**src/rtl/winner_sequencer.sv**
```systemverilog
// Inference-window controller for the SNN output layer: counts spikes per node over a
// programmable number of valid timesteps, then scans the counters serially for the argmax.
// Latency: winner_valid_o rises len + NUM_NODES + 1 cycles after start (no valid gaps).
// Backpressure: the result is held in DONE until winner_ready_i; start_i is only taken in IDLE.
//
// Ports:
//   clk_i, rst_i (async, active-high)
//   start_i / window_len_i                 - begin a window of window_len_i valid timesteps
//   spikes_valid_i / nodes_i               - one timestep of spikes, bit i = node i fired
//   busy_o                                 - high in ACCUM, SCAN and DONE
//   winner_valid_o / winner_ready_i        - result handshake
//   winner_idx_o, winner_count_o, tie_o    - registered result, held until the next result
//   abort_i                                - only with WINNER_SEQUENCER_ABORT_EN defined:
//                                            drops an ACCUM/SCAN window back to IDLE
module winner_sequencer #(
    parameter int NUM_NODES = 10,
    parameter int CNT_W     = 16,
    parameter int WIN_W     = 16,
    localparam int IDX_W    = $clog2(NUM_NODES)
) (
    input  logic                 clk_i,
    input  logic                 rst_i,
    input  logic                 start_i,
    input  logic [WIN_W-1:0]     window_len_i,
    input  logic                 spikes_valid_i,
    input  logic [NUM_NODES-1:0] nodes_i,
`ifdef WINNER_SEQUENCER_ABORT_EN
    input  logic                 abort_i,
`endif
    output logic                 busy_o,
    output logic                 winner_valid_o,
    input  logic                 winner_ready_i,
    output logic [IDX_W-1:0]     winner_idx_o,
    output logic [CNT_W-1:0]     winner_count_o,
    output logic                 tie_o
);

    typedef enum logic [1:0] {
        IDLE  = 2'd0,
        ACCUM = 2'd1,
        SCAN  = 2'd2,
        DONE  = 2'd3
    } state_t;

    localparam logic [IDX_W-1:0] LAST_IDX = IDX_W'(NUM_NODES - 1);

    state_t               state_q, state_d;
    logic [CNT_W-1:0]     cnt_q [NUM_NODES];
    logic [WIN_W-1:0]     len_q;
    logic [WIN_W-1:0]     step_q;
    logic [IDX_W-1:0]     ptr_q;
    logic [CNT_W-1:0]     max_q, max_d;
    logic [IDX_W-1:0]     idx_q, idx_d;
    logic                 tie_q, tie_d;
    logic                 abort;
    logic                 start_ok;
    logic                 last_step;

`ifdef WINNER_SEQUENCER_ABORT_EN
    assign abort = abort_i;
`else
    assign abort = 1'b0;
`endif

    assign start_ok  = start_i && (window_len_i != '0);
    assign last_step = spikes_valid_i && (step_q == len_q - WIN_W'(1));

    assign busy_o         = (state_q != IDLE);
    assign winner_valid_o = (state_q == DONE);

    // One comparison per SCAN cycle; pointer 0 seeds the running max.
    // Equal counts only raise tie, so the lowest index is kept.
    always_comb begin
        max_d = max_q;
        idx_d = idx_q;
        tie_d = tie_q;
        if (ptr_q == '0) begin
            max_d = cnt_q[0];
            idx_d = '0;
            tie_d = 1'b0;
        end else if (cnt_q[ptr_q] > max_q) begin
            max_d = cnt_q[ptr_q];
            idx_d = ptr_q;
            tie_d = 1'b0;
        end else if (cnt_q[ptr_q] == max_q) begin
            tie_d = 1'b1;
        end
    end

    always_comb begin
        state_d = state_q;
        case (state_q)
            IDLE:    if (start_ok) state_d = ACCUM;
            ACCUM:   if (abort) state_d = IDLE;
                     else if (last_step) state_d = SCAN;
            SCAN:    if (abort) state_d = IDLE;
                     else if (ptr_q == LAST_IDX) state_d = DONE;
            DONE:    if (winner_ready_i) state_d = IDLE;
            default: state_d = IDLE;
        endcase
    end

    always_ff @(posedge clk_i or posedge rst_i) begin
        if (rst_i) state_q <= IDLE;
        else       state_q <= state_d;
    end

    always_ff @(posedge clk_i or posedge rst_i) begin
        if (rst_i) begin
            for (int i = 0; i < NUM_NODES; i++) cnt_q[i] <= '0;
            len_q          <= '0;
            step_q         <= '0;
            ptr_q          <= '0;
            max_q          <= '0;
            idx_q          <= '0;
            tie_q          <= 1'b0;
            winner_idx_o   <= '0;
            winner_count_o <= '0;
            tie_o          <= 1'b0;
        end else begin
            case (state_q)
                IDLE: begin
                    if (start_ok) begin
                        len_q  <= window_len_i;
                        step_q <= '0;
                        for (int i = 0; i < NUM_NODES; i++) cnt_q[i] <= '0;
                    end
                end
                ACCUM: begin
                    if (spikes_valid_i && !abort) begin
                        step_q <= step_q + WIN_W'(1);
                        for (int i = 0; i < NUM_NODES; i++) begin
                            // Saturate instead of wrapping.
                            if (nodes_i[i] && (cnt_q[i] != '1))
                                cnt_q[i] <= cnt_q[i] + CNT_W'(1);
                        end
                    end
                end
                SCAN: begin
                    if (abort) begin
                        ptr_q <= '0;
                    end else begin
                        max_q <= max_d;
                        idx_q <= idx_d;
                        tie_q <= tie_d;
                        if (ptr_q == LAST_IDX) begin
                            // Publish the result including the final comparison.
                            ptr_q          <= '0;
                            winner_idx_o   <= idx_d;
                            winner_count_o <= max_d;
                            tie_o          <= tie_d;
                        end else begin
                            ptr_q <= ptr_q + IDX_W'(1);
                        end
                    end
                end
                default: ;
            endcase
        end
    end

endmodule

```
**config.mk**
```make
export PLATFORM = ihp-sg13g2
export DESIGN_NAME = winner_sequencer
export DESIGN_NICKNAME = d
export VERILOG_FILES = /design/src/rtl/winner_sequencer.sv
export SDC_FILE = /design/constraint.sdc
export NUM_CORES = 1
export LEC_CHECK = 0
export BUFFER_PORTS_ARGS = -buffer_cell sg13g2_buf_4
export CAP_MARGIN = 25
export CORE_ASPECT_RATIO = 0.5
export CORE_MARGIN = 20
export CORE_UTILIZATION = 45
export CTS_BUF_LIST = sg13g2_buf_4 sg13g2_buf_8
export DETAILED_ROUTE_END_ITERATION = 16
export PLACE_DENSITY = 0.75
export SLEW_MARGIN = 20
export SYNTH_ARGS = -nofsm -noshare
export SYNTH_HDL_FRONTEND = slang
export SYNTH_SLANG_ARGS = --single-unit
```
**constraint.sdc**
```tcl
create_clock -name clk_i -period 4.8 [get_ports clk_i]
set_input_delay 0.48 -clock clk_i [delete_from_list [all_inputs] [get_ports clk_i]]
set_output_delay 0.48 -clock clk_i [all_outputs]
set_load 0.01 [all_outputs]
```
==> results of run 1 <==
## cell usage after synthesis (all sizes together), types with 10 or more instances
| master | n |
|---|---|
| o21ai | 208 |
| or2 | 18 |
| nand2b | 22 |
| nor2 | 232 |
| dfrbpq | 240 |
| mux2 | 97 |
| a21o | 20 |
| a22oi | 46 |
| and4 | 22 |
| and2 | 42 |
| nand2 | 136 |
| a21oi | 85 |
| nor2b | 13 |
| nand3 | 77 |
| nand3b | 10 |
| xor2 | 61 |
| xnor2 | 39 |
| nor3 | 29 |
| or4 | 13 |
| buf | 269 |
| inv | 58 |
| nand4 | 38 |
| nor4 | 15 |
| and3 | 17 |
## logic make-up after synthesis
logic type | after synthesis | synth area share (%)
simple gates | 688 | 22.0
compound gates | 363 | 12.6
buf+inv | 327 | 10.5
flops | 240 | 42.7
mux | 101 | 6.95
xor+xnor | 100 | 5.27
## through the flow
stage,setup WS [ns],util (%)
final,1.51,46.4
after detailed placement,1.60,44.8
after floorplan,0.0540,-
after global routing,1.31,46.4
after CTS,1.59,46.4
after global placement,1.72,44.8
## cell type report
class	instances	area [sq um]
repair buffers	176	1660
inverters	58	321
flip-flops and latches	240	11800
clock buffers	41	967
fillers	3502	31800
multi-input cells	1252	12900
## power groups by stage
stage	Sequential [mW]	Clock (mW)	Combinational [mW]
finish	3.33	1.14	0.823
global route	3.37	1.22	0.912
CTS	3.33	1.14	0.818
detailed placement	3.36	0	0.813
global placement	3.35	0	0.790
floorplan	3.20	0	0.902
## state kept, by name, summed over array words and instances (netlist names)
| register | count |
|---|---|
| cnt_q | 160 |
| idx_q | 4 |
| len_q | 16 |
| max_q | 16 |
| ptr_q | 4 |
| state_q | 2 |
| step_q | 16 |
| tie_o | 1 |
| tie_q | 1 |
| winner_count_o | 16 |
| winner_idx_o | 4 |
## worst min-delay path by stage
stage,depth (start not counted),slack [ns],endpoint
final,2,0.29,idx_q[2]
after global routing,2,0.31,idx_q[2]
after CTS,2,0.29,idx_q[2]
after detailed placement,2,0.28,idx_q[2]
after global placement,2,0.28,winner_idx_o[1]
after floorplan,2,0.26,max_q[0]
## worst max-delay path, stage by stage, from the launching register on
cell and delay, ns:
dfrbpq_1 0.28, buf_1 0.21, buf_1 0.21, buf_1 0.22
mux2_1 0.20, o21ai_1 0.11, or4_1 0.17, a21oi_1 0.12
or3_1 0.17, or4_1 0.23, nand3b_1 0.13, or2_1 0.16
o21ai_1 0.31, buf_1 0.23, buf_1 0.20, nand2_2 0.11
a22oi_1 0.11
## layer usage
metal   GRT usage [%]  part of all wire, %
Metal4         0.0465                  3.4
Metal2           18.5                   48
Metal5         0.0282                 0.19
Metal3           14.0                   48
==> results.cfg, run 1 <==
[status]
status = completed

[timing]
setup_viol = 0
slew_viol_final = 0
timing.hold.ws_ns = 0.287
worst_pin_slew_ns = 0.408
fin_crit_ns = 3.29
hold_viol = 0
max-slew-margin-rel_pct = 83.7
period_share_pct = 68.5
drv_fanout = 0
setup-tns-final_ns = 0
clock.fmax_ghz = 0.304
clock-skew-final_ns = 0.0152
rsz0062_at_grt = false

[worst_setup_path]
crit_start = ptr_q[0]
rr_startpoint = ptr_q[0]
crit_path_end = idx_q[1]
cp.required_ns = 4.95
r2r_cells = 16
crit_path_max_fanout = 8
start_kind = flop
cp-end-kind = flop
rr_endpoint = idx_q[1]
crit_type = flop to flop
r2r_setup_slack_ns = 1.51
worstPathArrival_ns = 3.44

[cts]
htreeDepth = 3
cts.sinks = 240
cts_tree = done
holdBufCountCts = 0
post-cts-setup-buffer-count = 0
ctsLongestPathBuffers = 3
cts_root_buf = buf_8
post_cts_resized = 0
path_clk_slew_ns = 0.03
numCtsBuffers = 39
insertion_delay_ns = 0.29

[global_routing]
grt_usage_pct = 8.03
grt_pass1_wl_um = 80700
grt_pass1_vias = 11900
grt-ovfl-total = 0
grt_max_degree = 9
antenna_found_initial = 0

[logic_synthesis]
syn_inst = 1819
syn_area_sq_um = 27500
ys_seq_elements = 240
synthesis.nets = 1850
yosys.area.top_type_share_pct = 42.7
yosysTopAreaCell = dfrbpq_1
synth.avg_cell_area_sq_um = 15.1
ys_types = 40
synth-seq-area-share_pct = 42.7
ys_top_cells_by_area = dfrbpq_1 43%, o21ai_1 6.9%, mux2_1 6.4%, nor2_1 6.0%, buf_1 4.3%
synthFlopType = dfrbpq_1
yosys_warnings = 1

[floorplanning]
die_x_um = 390
die_area_sq_um = 83700
rows = 45
core_area_sq_um = 59400
initial_core_util_pct = 46.3
io-pin-count = 54
num_tap_cells = 0
die_h_um = 215

[power_and_ir_drop]
power.density_nw_per_um2 = 192
sequentialPowerShare_pct = 62.9
p_clk_share_pct = 21.5
cellLeakagePower_nw = 2120
intPower_mw = 4.09
peakVddDrop_v = 0.00189
p_sw_mw = 1.20
combPwrFrac_pct = 15.5
switching_share_pct = 22.7
total_power_mw = 5.30

[drt]
wl_um = 52400
dr_wl_metal3_um = 25400
viasPerCell = 6.83
metal4_length_um = 1790
drtPass1Iterations = 5
wl_per_cell_um = 29.6
wl_metal2_um = 25100
drtAntennaViolNets = 0
drc = 0
routed-via-count = 12100
drt_iter0_markers = 623

[layout]
final_cell_mix = 240 x dfrbpq_1, 228 x nor2_1, 208 x o21ai_1, 134 x nand2_1, 123 x buf_1
mostFrequentLayoutCell = dfrbpq_1
design_area_sq_um = 27600
synthToLayoutAreaGrowth_pct = 0.270
layout-drive-gt1-share_pct = 6.40
final_cells = 1767
n_antenna_cell = 0
nets = 1798

[place]
placed_area_sq_um = 26600
gp_congestion = 0.500
dp_cells = 1726
port_buffers = 53
hpwl_um = 41400

[run]
maxCapViolations = 0

[worst_hold_path]
hold_class = flop to flop
holdCritStartpoint = idx_q[2]
Power figures use the tool's default switching activity.
==> run 2: changes to the inputs <==
Settings changed: ABC_AREA set to 1, PLACE_DENSITY 0.75 to 0.73.
Clock period 4.8 ns to 3.2 ns, I/O delays scaled along.
==> results.cfg, run 2 <==
[status]
status = completed

[logic_synthesis]
syn_inst = 1862
synthTopCellsByCount = 343 x nand2_1, 245 x inv_1, 240 x dfrbpq_1
synth.avg_cell_area_sq_um = 13.7
ys_types = 33
ys_top_cells_by_area = dfrbpq_1 46%, nand2_1 9.7%, nand3_1 8.2%, o21ai_1 6.5%, inv_1 5.2%
yosys.area.top_type_share_pct = 46.0
yosys_warnings = 1
ys_seq_elements = 240
synthesis.nets = 1893
synthFlopType = dfrbpq_1
yosysTopAreaCell = dfrbpq_1
yosysMostFrequentCell = nand2_1
syn_area_sq_um = 25500
synth-seq-area-share_pct = 46.0

[power_and_ir_drop]
total_power_mw = 10.2
cellLeakagePower_nw = 1820
power.density_nw_per_um2 = 373
peakVddDrop_v = 0.00792

[timing]
rsz0062_at_grt = false
clock-skew-final_ns = 0.00962
setup_viol = 0
setup-tns-final_ns = 0
slew_viol_final = 0
fin_crit_ns = 2.75
worst_pin_slew_ns = 0.460
clock.fmax_ghz = 0.364
hold_viol = 0
timing.hold.ws_ns = 0.201
max-slew-margin-rel_pct = 81.6
drv_fanout = 0
period_share_pct = 86.0
layout_setup_ws_ns = 0.449

[drt]
drt_iter0_markers = 626
drtAntennaViolNets = 0
highest_layer = Metal4
wl_metal2_um = 24500
metal4_length_um = 1360
wl_per_cell_um = 25.0
routed-via-count = 12500
viasPerCell = 6.17
wl_um = 50600
drc = 0
dr_wl_metal3_um = 24700
drtPass1Iterations = 4

[run]
maxCapViolations = 0

[global_routing]
grt_usage_pct = 8.36
grt_pass1_wl_um = 80000
grt-ovfl-total = 0
grt_max_degree = 9
antenna_found_initial = 0
grt_pass1_vias = 12600

[worst_setup_path]
cp.required_ns = 3.35
worstPathArrival_ns = 2.90
cp-end-kind = flop
crit_path_max_fanout = 8
crit_type = flop to flop
start_kind = flop

[layout]
num-fill-cells = 3213
mostFrequentLayoutCell = nand2_1
layout-drive-gt1-share_pct = 10.8
final_cell_mix = 343 x nand2_1, 244 x inv_1, 240 x dfrbpq_1, 230 x nand3_1, 182 x o21ai_1
regMostFlops = cnt_q
largest_reg_flops = 160
nets = 2056
n_antenna_cell = 0
design_area_sq_um = 27500
synthToLayoutAreaGrowth_pct = 7.53

[floorplanning]
num_tap_cells = 0
initial_core_util_pct = 46.7
io-pin-count = 54
die_x_um = 377
rows = 43
die_h_um = 208
die_area_sq_um = 78600
core_area_sq_um = 54700

[place]
pre_cts_ws_ns = 0.522
gp_congestion = 0.491
hpwl_um = 40300
placed_area_sq_um = 26500
port_buffers = 53

[cts]
cts.sinks = 240
path_clk_slew_ns = 0.03
holdBufCountCts = 0
insertion_delay_ns = 0.28
post_cts_resized = 0
numCtsBuffers = 39
htreeDepth = 3
post-cts-setup-buffer-count = 0
cts_tree = done
cts_root_buf = buf_8
ctsLongestPathBuffers = 3

[worst_hold_path]
hold_class = primary input to flop
-- run 2: changes by cell type after synthesis, sizes merged, moves of 60 or more --
cell / previous run / this run
a21oi: 85 / 146
buf: 269 / 80
inv: 58 / 262
xor2: 61 / 1
nor2: 232 / 143
nand2: 136 / 392
mux2: 97 / 3
nand3: 77 / 230
-- run 2: worst max-delay path, stage by stage (launching register included) --
cell,delay [ns]
dfrbpq_1,0.21
buf_1,0.15
nor2_2,0.08
buf_1,0.20
buf_1,0.21
buf_1,0.20
a22oi_1,0.11
nand3_1,0.08
nand3_1,0.14
nand2_1,0.07
nor2_1,0.05
nand2b_1,0.08
nor2_1,0.08
nand2_1,0.08
nor2_1,0.10
nand2_1,0.13
nand2_2,0.10
buf_1,0.18
nand2_1,0.13
nand2_1,0.07
nand3_1,0.08
o21ai_1,0.05
-- run 2: path summary, 6_finish.rpt --
kind / start / cells past startpoint / slack (ns) / end
setup / recovery: ptr_q[1] / 21 / 0.45 / idx_q[0]
hold / removal: window_len_i[12] / 3 / 0.20 / len_q[12]
setup reg to reg: ptr_q[1] / 21 / 0.45 / idx_q[0]
hold reg to reg: step_q[12] / 2 / 0.29 / step_q[12]
max in group asynchronous: rst_i / 5 / 2.05 / cnt_q[39]
min in group asynchronous: rst_i / 3 / 0.46 / len_q[12]
-- run 2: stage by stage --
step | instances | util [%]
floorplan | 1862 | -
global placement | 1984 | 48.5
detailed placement | 1984 | 48.5
CTS | 2025 | 50.2
global route | 2025 | 50.2
finish | 2025 | 50.2
-- run 2: kinds of logic after synthesis --
| group | after synthesis | share of synthesized area (%) |
|---|---|---|
| muxes | 3 | 0.213 |
| DFF | 240 | 46.0 |
| and+or+nand+nor | 885 | 29.6 |
| xor gates and xnor gates | 25 | 1.42 |
| AOI/OAI and AO/OA | 367 | 13.3 |
| buffers and inverters | 342 | 9.38 |
-- run 2: layout make-up --
cell class | count | area [sq um] | share of cell area (%)
timing repair buffer | 202 | 1850 | 6.74
inverter | 262 | 1500 | 5.46
clock buffer | 41 | 967 | 3.52
multi-input combinational | 1280 | 11400 | 41.5
sequential | 240 | 11800 | 42.8
-- run 2: report_power, final --
| group | switching (mW) | internal (mW) |
|---|---|---|
| clock | 0.767 | 0.945 |
| sequential | 0.307 | 4.93 |
| combinational | 2.21 | 1.08 |
-- run 2: metal layers --
metal   global-route usage (%)  up-vias
Metal1                       -     6632
Metal2                    18.9     5635
Metal3                    14.9      235
Metal4                   0.122        0
Metal5                       0        -
==> run 3: changes to the inputs <==
Settings changed: CORE_UTILIZATION 45 to 50, PLACE_DENSITY 0.73 to 0.78.
==> results.cfg, run 3 (synthesis gave the netlist of run 2 again) <==
[timing]
setup-tns-final_ns = 0
slew_viol_final = 0
hold_viol = 0
rsz0062_at_grt = false
setup_viol = 0
drv_fanout = 0
max-slew-margin-rel_pct = 84.1
clock.fmax_ghz = 0.341
fin_crit_ns = 2.93
worst_pin_slew_ns = 0.398
timing.hold.ws_ns = 0.203
period_share_pct = 91.6
layout_setup_ws_ns = 0.267
clock-skew-final_ns = 0.0123

[cts]
htreeDepth = 3
holdBufCountCts = 0
numCtsBuffers = 39
cts.sinks = 240
cts_tree = done
insertion_delay_ns = 0.29
path_clk_slew_ns = 0.03
ctsLongestPathBuffers = 3
cts_root_buf = buf_8

[place]
gp_congestion = 0.512
port_buffers = 53
pre_cts_ws_ns = 0.373
hpwl_um = 40300

[global_routing]
grt_pass1_vias = 12600
grt_usage_pct = 9.17
antenna_found_initial = 0
grt-ovfl-total = 0
grt_pass1_wl_um = 80000
grt_max_degree = 9

[drt]
highest_layer = Metal5
wl_um = 50600
wl_per_cell_um = 25.0
wl_metal2_um = 24700
viasPerCell = 6.21
drtAntennaViolNets = 0
drtPass1Iterations = 5
routed-via-count = 12600
drc = 0
drt_iter0_markers = 739
metal4_length_um = 1670
dr_wl_metal3_um = 24200

[layout]
regMostFlops = cnt_q
utilization_pct = 55.5
mostFrequentLayoutCell = nand2_1
nets = 2055
n_antenna_cell = 0
synthToLayoutAreaGrowth_pct = 7.54
final_cell_mix = 343 x nand2_1, 244 x inv_1, 240 x dfrbpq_1, 230 x nand3_1, 182 x o21ai_1
num-fill-cells = 2760
layout-drive-gt1-share_pct = 11.0
largest_reg_flops = 160

[status]
status = completed

[worst_setup_path]
slowest_stage = dfrbpq_1
cp-end-kind = flop
crit_family = simple AND/OR/NAND/NOR gates
crit_chain = buf_2 -> buf_1 -> buf_1 -> buf_1 -> a21oi_1 -> o21ai_1 -> nand3_1 -> nand3_1 -> nand2_1 -> nand2_1 -> nand2_1 -> nor3_1 -> nand2_1 -> nor2_1 -> nand2_1 -> nand2_2 -> buf_1 -> nand2_1 -> nand3_1 -> nand3_1 -> nand2_1
cp_slowest_stage_delay_ns = 0.29
cp.required_ns = 3.36
start_kind = flop
worstPathArrival_ns = 3.09
cp.buffers_inverters = 5
crit_path_max_fanout = 8
r2r_setup_slack_ns = 0.27
crit_type = flop to flop
cpMostUsedCell = nand2_1

[floorplanning]
core_area_sq_um = 49500
die_h_um = 200
io-pin-count = 54
initial_core_util_pct = 51.6
die_area_sq_um = 71900
num_tap_cells = 0
die_x_um = 360
rows = 41

[power_and_ir_drop]
cellLeakagePower_nw = 1500
peakVddDrop_v = 0.00780
switching_share_pct = 32.5
sequentialPowerShare_pct = 51.0
p_sw_mw = 3.34
p_clk_share_pct = 16.6
combPwrFrac_pct = 32.4
intPower_mw = 6.96
power.density_nw_per_um2 = 375

[run]
maxCapViolations = 0

[worst_hold_path]
hold_class = primary input to flop
-- run 3: cell types whose count changed in the layout (fill, tap and decap cells not counted), sizes merged --
| cell | delta |
|---|---|
| buf | -1 |
-- run 3: worst reg2reg max path: stages (launching register included) --
cell and delay [ns]:
dfrbpq_1 0.29, buf_2 0.19, buf_1 0.17, buf_1 0.20, buf_1 0.20, a21oi_1 0.11
o21ai_1 0.06, nand3_1 0.11, nand3_1 0.08, nand2_1 0.10, nand2_1 0.05, nand2_1 0.07
nor3_1 0.10, nand2_1 0.10, nor2_1 0.12, nand2_1 0.21, nand2_2 0.15, buf_1 0.20
nand2_1 0.08, nand3_1 0.07, nand3_1 0.11, nand2_1 0.05
-- run 3: repair_timing --
item	CTS	global route
setup buffers	0	0
endpoints found under the setup margin	0	3
resized for setup	0	1
-- run 3: metal layers --
layer,vias up,track usage (%)
Metal2,5666,20.7
Metal3,276,16.2
Metal4,7,0.270
Metal5,-,0
Metal1,6615,-
-- run 3: final timing paths --
check,endpoint,start,cells after the start
min,len_q[3],window_len_i[3],3
max,max_q[2],ptr_q[0],21
min in group asynchronous,cnt_q[65],rst_i,2
min reg2reg,winner_count_o[10],winner_count_o[10],2
max in group asynchronous,cnt_q[147],rst_i,6
max reg2reg,max_q[2],ptr_q[0],21
-- run 3: layout make-up --
cell class                 count  area [sq um]  share of cell area (%)
timing repair buffer         201          1850                    6.75
multi-input combinational   1280         11400                    41.5
inverter                     262          1500                    5.46
clock buffer                  41           967                    3.52
sequential                   240         11800                    42.8
-- run 3: per-stage QoR --
step	instances	area, sq um	power [mW]
final	2024	27500	10.3
after global routing	2024	27500	10.8
after CTS	2024	27500	10.2
after detailed placement	1983	26500	8.54
after global placement	1983	26500	8.45
after floorplan	1862	25500	7.65
-- run 3: power groups by stage --
stage          logic (mW)  clock network [mW]  registers, mW
3_5_place_dp         3.25                   0           5.29
3_3_place_gp         3.17                   0           5.28
6_report             3.34                1.71           5.26
4_1_cts              3.27                1.72           5.25
5_1_grt              3.68                1.83           5.30
2_1_floorplan        2.45                   0           5.20
